--- config.mk ---
export PLATFORM = asap7
export DESIGN_NAME = int_regfile_sb_flat
export DESIGN_NICKNAME = d
export VERILOG_FILES = /design/src/rtl/int_regfile_sb_if.sv /design/src/rtl/int_regfile_sb.sv /design/src/flat_wrapper.sv
export SDC_FILE = /design/constraint.sdc
export NUM_CORES = 1
export LEC_CHECK = 0
export BUFFER_PORTS_ARGS = -buffer_cell BUFx4_ASAP7_75t_R
export CAP_MARGIN = 20
export CORE_UTILIZATION = 55
export CORNER = TC
export DETAILED_ROUTE_END_ITERATION = 8
export GPL_TIMING_DRIVEN = 0
export PLACE_DENSITY = 0.77
export SYNTH_ARGS = -nofsm -noshare
export SYNTH_HDL_FRONTEND = slang
export SYNTH_SLANG_ARGS = --single-unit
--- constraint.sdc ---
# times in ps, capacitances in fF
create_clock -name clk -period 710 [get_ports clk]
set_input_delay 71 -clock clk [delete_from_list [all_inputs] [get_ports clk]]
set_output_delay 71 -clock clk [all_outputs]
set_load 1 [all_outputs]
--- src/rtl/int_regfile_sb_if.sv ---
// rtl/int_regfile_sb_if.sv - decode/writeback bus of the register file with scoreboard
interface int_regfile_sb_if #(
  parameter int XLEN  = 32,
  parameter int NREGS = 32
);
  localparam int AW = $clog2(NREGS);

  logic            ready;
  logic            wen;
  logic [AW-1:0]   rd_addr;
  logic [XLEN-1:0] rd_wdata;
  logic [AW-1:0]   rs1_addr;
  logic [AW-1:0]   rs2_addr;
  logic [XLEN-1:0] rs1_rdata;
  logic [XLEN-1:0] rs2_rdata;
  logic            issue_en;
  logic [AW-1:0]   issue_addr;
  logic            rs1_busy;
  logic            rs2_busy;

  modport master (
    input  ready, rs1_rdata, rs2_rdata, rs1_busy, rs2_busy,
    output wen, rd_addr, rd_wdata, rs1_addr, rs2_addr, issue_en, issue_addr
  );

  modport slave (
    output ready, rs1_rdata, rs2_rdata, rs1_busy, rs2_busy,
    input  wen, rd_addr, rd_wdata, rs1_addr, rs2_addr, issue_en, issue_addr
  );
endinterface

--- src/rtl/int_regfile_sb.sv ---
// rtl/int_regfile_sb.sv - register file with clear sequencer and scoreboard; REGFILE_BYPASS_EN adds write-to-read forwarding
module int_regfile_sb #(
  parameter int XLEN  = 32,
  parameter int NREGS = 32
) (
  input  logic          clk,
  input  logic          rst_n,
  int_regfile_sb_if.slave rf
);
  localparam int            AW       = $clog2(NREGS);
  localparam logic [AW-1:0] LAST_IDX = AW'(NREGS - 1);

  typedef enum logic {CLEAR, RUN} state_t;

  state_t          state, state_nxt;
  logic [AW-1:0]   clr_idx, clr_idx_nxt;
  logic            ready;

  // x0 has no storage; entries 1..NREGS-1 only
  logic [XLEN-1:0] mem [1:NREGS-1];
  logic            mem_we;
  logic [AW-1:0]   mem_waddr;
  logic [XLEN-1:0] mem_wdata;

  logic [NREGS-1:0] busy, busy_nxt;
  logic             wr_fire, iss_fire;

  logic [AW-1:0]   rs_addr [2];
  logic [XLEN-1:0] rs_data [2];
  logic            rs_busy [2];

  assign ready    = (state == RUN);
  assign wr_fire  = ready && rf.wen && (rf.rd_addr != '0);
  assign iss_fire = ready && rf.issue_en && (rf.issue_addr != '0);

  always_ff @(posedge clk or negedge rst_n) begin
    if (!rst_n) begin
      state   <= CLEAR;
      clr_idx <= AW'(1);
    end else begin
      state   <= state_nxt;
      clr_idx <= clr_idx_nxt;
    end
  end

  // The clear sequencer owns the write port until the last entry is zeroed
  always_comb begin
    state_nxt   = state;
    clr_idx_nxt = clr_idx;
    mem_we      = 1'b0;
    mem_waddr   = rf.rd_addr;
    mem_wdata   = rf.rd_wdata;
    case (state)
      CLEAR: begin
        mem_we    = 1'b1;
        mem_waddr = clr_idx;
        mem_wdata = '0;
        if (clr_idx == LAST_IDX) begin
          state_nxt = RUN;
        end else begin
          clr_idx_nxt = clr_idx + AW'(1);
        end
      end
      RUN: begin
        mem_we = wr_fire;
      end
      default: begin
        state_nxt = CLEAR;
      end
    endcase
  end

  always_ff @(posedge clk) begin
    if (mem_we) begin
      mem[mem_waddr] <= mem_wdata;
    end
  end

  // Set after clear so a new producer issued on a retiring register keeps it busy
  always_comb begin
    busy_nxt = busy;
    if (wr_fire) begin
      busy_nxt[rf.rd_addr] = 1'b0;
    end
    if (iss_fire) begin
      busy_nxt[rf.issue_addr] = 1'b1;
    end
    busy_nxt[0] = 1'b0;
  end

  always_ff @(posedge clk or negedge rst_n) begin
    if (!rst_n) begin
      busy <= '0;
    end else begin
      busy <= busy_nxt;
    end
  end

  assign rs_addr[0] = rf.rs1_addr;
  assign rs_addr[1] = rf.rs2_addr;

  always_comb begin
    for (int p = 0; p < 2; p++) begin
      rs_data[p] = '0;
      rs_busy[p] = 1'b0;
      if (ready && (rs_addr[p] != '0)) begin
        rs_data[p] = mem[rs_addr[p]];
        rs_busy[p] = busy[rs_addr[p]];
`ifdef REGFILE_BYPASS_EN
        if (wr_fire && (rs_addr[p] == rf.rd_addr)) begin
          rs_data[p] = rf.rd_wdata;
          if (!(iss_fire && (rf.issue_addr == rs_addr[p]))) begin
            rs_busy[p] = 1'b0;
          end
        end
`endif
      end
    end
  end

  assign rf.ready     = ready;
  assign rf.rs1_rdata = rs_data[0];
  assign rf.rs2_rdata = rs_data[1];
  assign rf.rs1_busy  = rs_busy[0];
  assign rf.rs2_busy  = rs_busy[1];
endmodule

--- src/flat_wrapper.sv ---
// flat-port wrapper written by rule: the top's interface ports become plain ports
module int_regfile_sb_flat 
#(
  parameter int XLEN  = 32,
  parameter int NREGS = 32
)
  (clk, rst_n, rf_ready, rf_rs1_rdata, rf_rs2_rdata, rf_rs1_busy, rf_rs2_busy, rf_wen, rf_rd_addr, rf_rd_wdata, rf_rs1_addr, rf_rs2_addr, rf_issue_en, rf_issue_addr);
  int_regfile_sb_if #(.XLEN(XLEN), .NREGS(NREGS)) rf_i ();
  input  logic clk;
  input  logic rst_n;
  output wire logic [$bits(rf_i.ready)-1:0] rf_ready;
  output wire logic [$bits(rf_i.rs1_rdata)-1:0] rf_rs1_rdata;
  output wire logic [$bits(rf_i.rs2_rdata)-1:0] rf_rs2_rdata;
  output wire logic [$bits(rf_i.rs1_busy)-1:0] rf_rs1_busy;
  output wire logic [$bits(rf_i.rs2_busy)-1:0] rf_rs2_busy;
  input wire logic [$bits(rf_i.wen)-1:0] rf_wen;
  input wire logic [$bits(rf_i.rd_addr)-1:0] rf_rd_addr;
  input wire logic [$bits(rf_i.rd_wdata)-1:0] rf_rd_wdata;
  input wire logic [$bits(rf_i.rs1_addr)-1:0] rf_rs1_addr;
  input wire logic [$bits(rf_i.rs2_addr)-1:0] rf_rs2_addr;
  input wire logic [$bits(rf_i.issue_en)-1:0] rf_issue_en;
  input wire logic [$bits(rf_i.issue_addr)-1:0] rf_issue_addr;
  assign rf_ready = rf_i.ready;
  assign rf_rs1_rdata = rf_i.rs1_rdata;
  assign rf_rs2_rdata = rf_i.rs2_rdata;
  assign rf_rs1_busy = rf_i.rs1_busy;
  assign rf_rs2_busy = rf_i.rs2_busy;
  assign rf_i.wen = rf_wen;
  assign rf_i.rd_addr = rf_rd_addr;
  assign rf_i.rd_wdata = rf_rd_wdata;
  assign rf_i.rs1_addr = rf_rs1_addr;
  assign rf_i.rs2_addr = rf_rs2_addr;
  assign rf_i.issue_en = rf_issue_en;
  assign rf_i.issue_addr = rf_issue_addr;
  int_regfile_sb #(.XLEN(XLEN), .NREGS(NREGS)) u_core (.clk(clk), .rst_n(rst_n), .rf(rf_i));
endmodule
==> results.toml <==
[run_status]
status = "finished, final reports clean"

[placement]
gp_congestion = 0.841
portBuffers = 116
dp_slack_ps = 171
placed_area_um2 = 902
hpwl_mm = 30.4

[yosys]
syn_inst = 7175
netlist_top_cells_area = "DFFHQNx1 33%, NAND2x1 11%, AO21x1 9.4%"
synth-seq-cells = 1029
yosysSeqAreaShare_pct = 34.5
synth_area_per_cell_um2 = 0.122
post-synth-top-area-fraction_pct = 32.9
yosys.area.top_type = "DFFHQNx1"
yosys.cell_types.count = 39
ys.flop_type = "DFFHQNx1"
ys_async_sr_fraction_pct = 3.60
synth.cell_area_um2 = 878
ys_warn_count = 1

[power]
seq_power_share_pct = 45.0
cellInternalPower_mw = 3.39
clkPwrFrac_pct = 28.8
sw_frac_of_total_pct = 31.2
p_leak_nw = 837
powerDensity_mw_per_mm2 = 5310
p_total_mw = 4.94
comb_power_share_pct = 26.2
ir_drop_uv = 2440
switchingPower_mw = 1.54

[sta]
fin_crit_sh_pct = 91.0
setup-tns-final_ps = 0
final_max_slew_viol_count = 0
fin_skew_ps = 16.2
timing.slew.headroom_pct = 35.1
rsz0062_at_grt = "no"
hold_viol_final = 0
tightest_slew_ps = 208
setup_viol = 0
setup_slack_ps = 63.6
max_freq_mhz = 1550
post-route-min-period_ps = 646

[final_layout]
layout_commonest_cell = "NAND2x1"
seq_area_um2 = 303
drive_gt1_share_pct = 37.3
final_cell_mix = "1122 x NAND2x1, 992 x DFFHQNx1, 942 x AO21x1, 635 x AND2x2, 585 x OA21x2"
syn2layout_area_growth_pct = 5.95
multiInputGateArea_um2 = 496
nets = 7456
fillers = 8427
design_area_um2 = 930
diodes = 0

[min_path]
hp-class = "in2reg"
hold_depth = 4
worstHoldStart = "rf_rd_wdata[6]"
hold_end = "u_core.mem[4][6]"

[routing]
antenna_left = 0
vias = 81500
viasPerCell = 10.4
drt-total-wl_mm = 40.6
wl_per_cell_um = 5.19
first_pass_iters = 8
drt_iter0_drc = 2835
drc = 0

[worst_setup_path]
worstSetupEndpointType = "output port"
r2r_cells = 8
r2r_slack_ps = 268
r2r-start = "u_core.rf.ready"
critical_path_arrival_ps = 575
reg2reg_to = "u_core.mem[20][31]"
crit_type = "reg2out"
critPathLaunchType = "flop"
critPathRequiredTime_ps = 639
worstPathMaxFanout = 10

[clock_tree]
cts_root_buffer = "BUFx8"
clkLatencyLatePin_ps = 120
cts.sinks = 1029
cts_made_buffers = 58
cts_resized = 0
path_clk_slew_ps = 19
cts_tree = "done"
clock_path_buffers = 3
htreeDepth = 2

[global_routing]
grt_pass1_wl_mm = 51.8
grtUsagem4_pct = 21.4
overflow = 0
grt_max_degree = 38
gr-usage-m3_pct = 46.4
grt_use_m2_pct = 48.3
grtUsageTotal_pct = 26.3
grt_pass1_vias = 64700
gr-max-usage-layer = "M2"

[floorplanning]
row_count = 147
core_mm2 = 0.00158
ios = 123
dieWidth_um = 42.0
initial_core_util_pct = 55.4
die_h_um = 42.0
fp.dieArea_mm2 = 0.00176

[run]
maxCapViolations = 0
-- sequential cells by signal (all words and copies together), names as in the netlist --
signal and count:
u_core.busy 31, u_core.clr_idx 5, u_core.mem 992, u_core.rf.ready 1
-- through the flow --
step | hold slack, ps | util [%] | instances
3_3_place_gp | 51.7 | 57.0 | 7695
2_1_floorplan | 44.3 | - | 7211
5_1_grt | 1.40 | 58.7 | 7817
4_1_cts | 0.0788 | 58.7 | 7817
3_5_place_dp | 52.1 | 57.0 | 7695
6_report | 3.28 | 58.7 | 7817
-- layout make-up --
cell class | count | area share [%]
inverter | 316 | 1.49
clock inverter | 17 | 0.266
multi-input combinational | 5104 | 53.3
buffer | 725 | 6.97
timing repair buffer | 129 | 1.37
clock buffer | 92 | 2.65
tap | 368 | 1.15
sequential | 1029 | 32.6
tie | 37 | 0.174
-- repair_timing --
action	CTS	global route
endpoints found under the hold margin	63	0
setup buffers	0	0
hold buffers	13	0
-- critical path, cell delays in order, from the launching register on --
cell	delay (ps)
DFFASRHQNx1	83
BUFx3	47
AOI211x1	100
BUFx2	73
AND3x1	51
OA33x2	46
BUFx4	32
-- synth_stat cells, types with 9 or more instances --
cell,instances
BUFx3,122
AO21x1,942
OA33x2,39
BUFx2,491
NOR2x1,409
AO222x2,40
DFFHQNx1,992
BUFx12f,24
AND2x2,635
AO33x2,12
AOI21x1,35
AND3x1,93
INVx1,313
OR3x1,161
DFFASRHQNx1,37
AOI22x1,147
OR4x1,43
OA211x2,496
OA21x2,585
BUFx6f,65
BUFx4f,19
AND4x1,39
OAI21x1,264
OR5x1,9
NAND2x1,1122
-- routing by layer --
| layer | wire length (µm) | part of all wire (%) |
|---|---|---|
| M2 | 9740 | 24 |
| M3 | 16500 | 41 |
| M4 | 9720 | 24 |
| M5 | 4210 | 10 |
| M6 | 409 | 1.0 |
| M7 | 8 | 0.020 |
-- cells by family (layout without fill, tap and decap cells) --
family	count (synthesis)	count (layout)	synth area share, %
DFF	1029	1029	34.5
buffers and inverters	1041	1279	8.97
other	1	37	0.00498
xor gates and xnor gates	1	1	0.0183
and+or+nand+nor	2524	2524	25.3
AOI/OAI and AO/OA	2579	2579	31.1
-- power by group through the flow --
| stage | combinational [mW] | sequential (mW) | clock (mW) |
|---|---|---|---|
| after global placement | 1.22 | 2.27 | 0 |
| final | 1.29 | 2.22 | 1.42 |
| after detailed placement | 1.23 | 2.27 | 0 |
| after global routing | 1.29 | 2.23 | 1.43 |
| after floorplan | 0.973 | 2.23 | 0 |
| after CTS | 1.24 | 2.22 | 1.39 |
-- worst max path at each step --
stage / to / cells past startpoint / from / slack, ps
floorplan: rf_rs2_rdata[0] / 8 / rf_rs2_addr[0] / 339
global placement: rf_rs2_rdata[21] / 8 / rf_rs2_addr[0] / 173
detailed placement: rf_rs2_rdata[21] / 8 / rf_rs2_addr[0] / 171
CTS: rf_rs1_rdata[19] / 8 / u_core.rf.ready / 73
global route: rf_rs1_rdata[19] / 8 / u_core.rf.ready / 62
finish: rf_rs2_rdata[21] / 6 / u_core.rf.ready / 64
(Power assumes the default switching activity.)
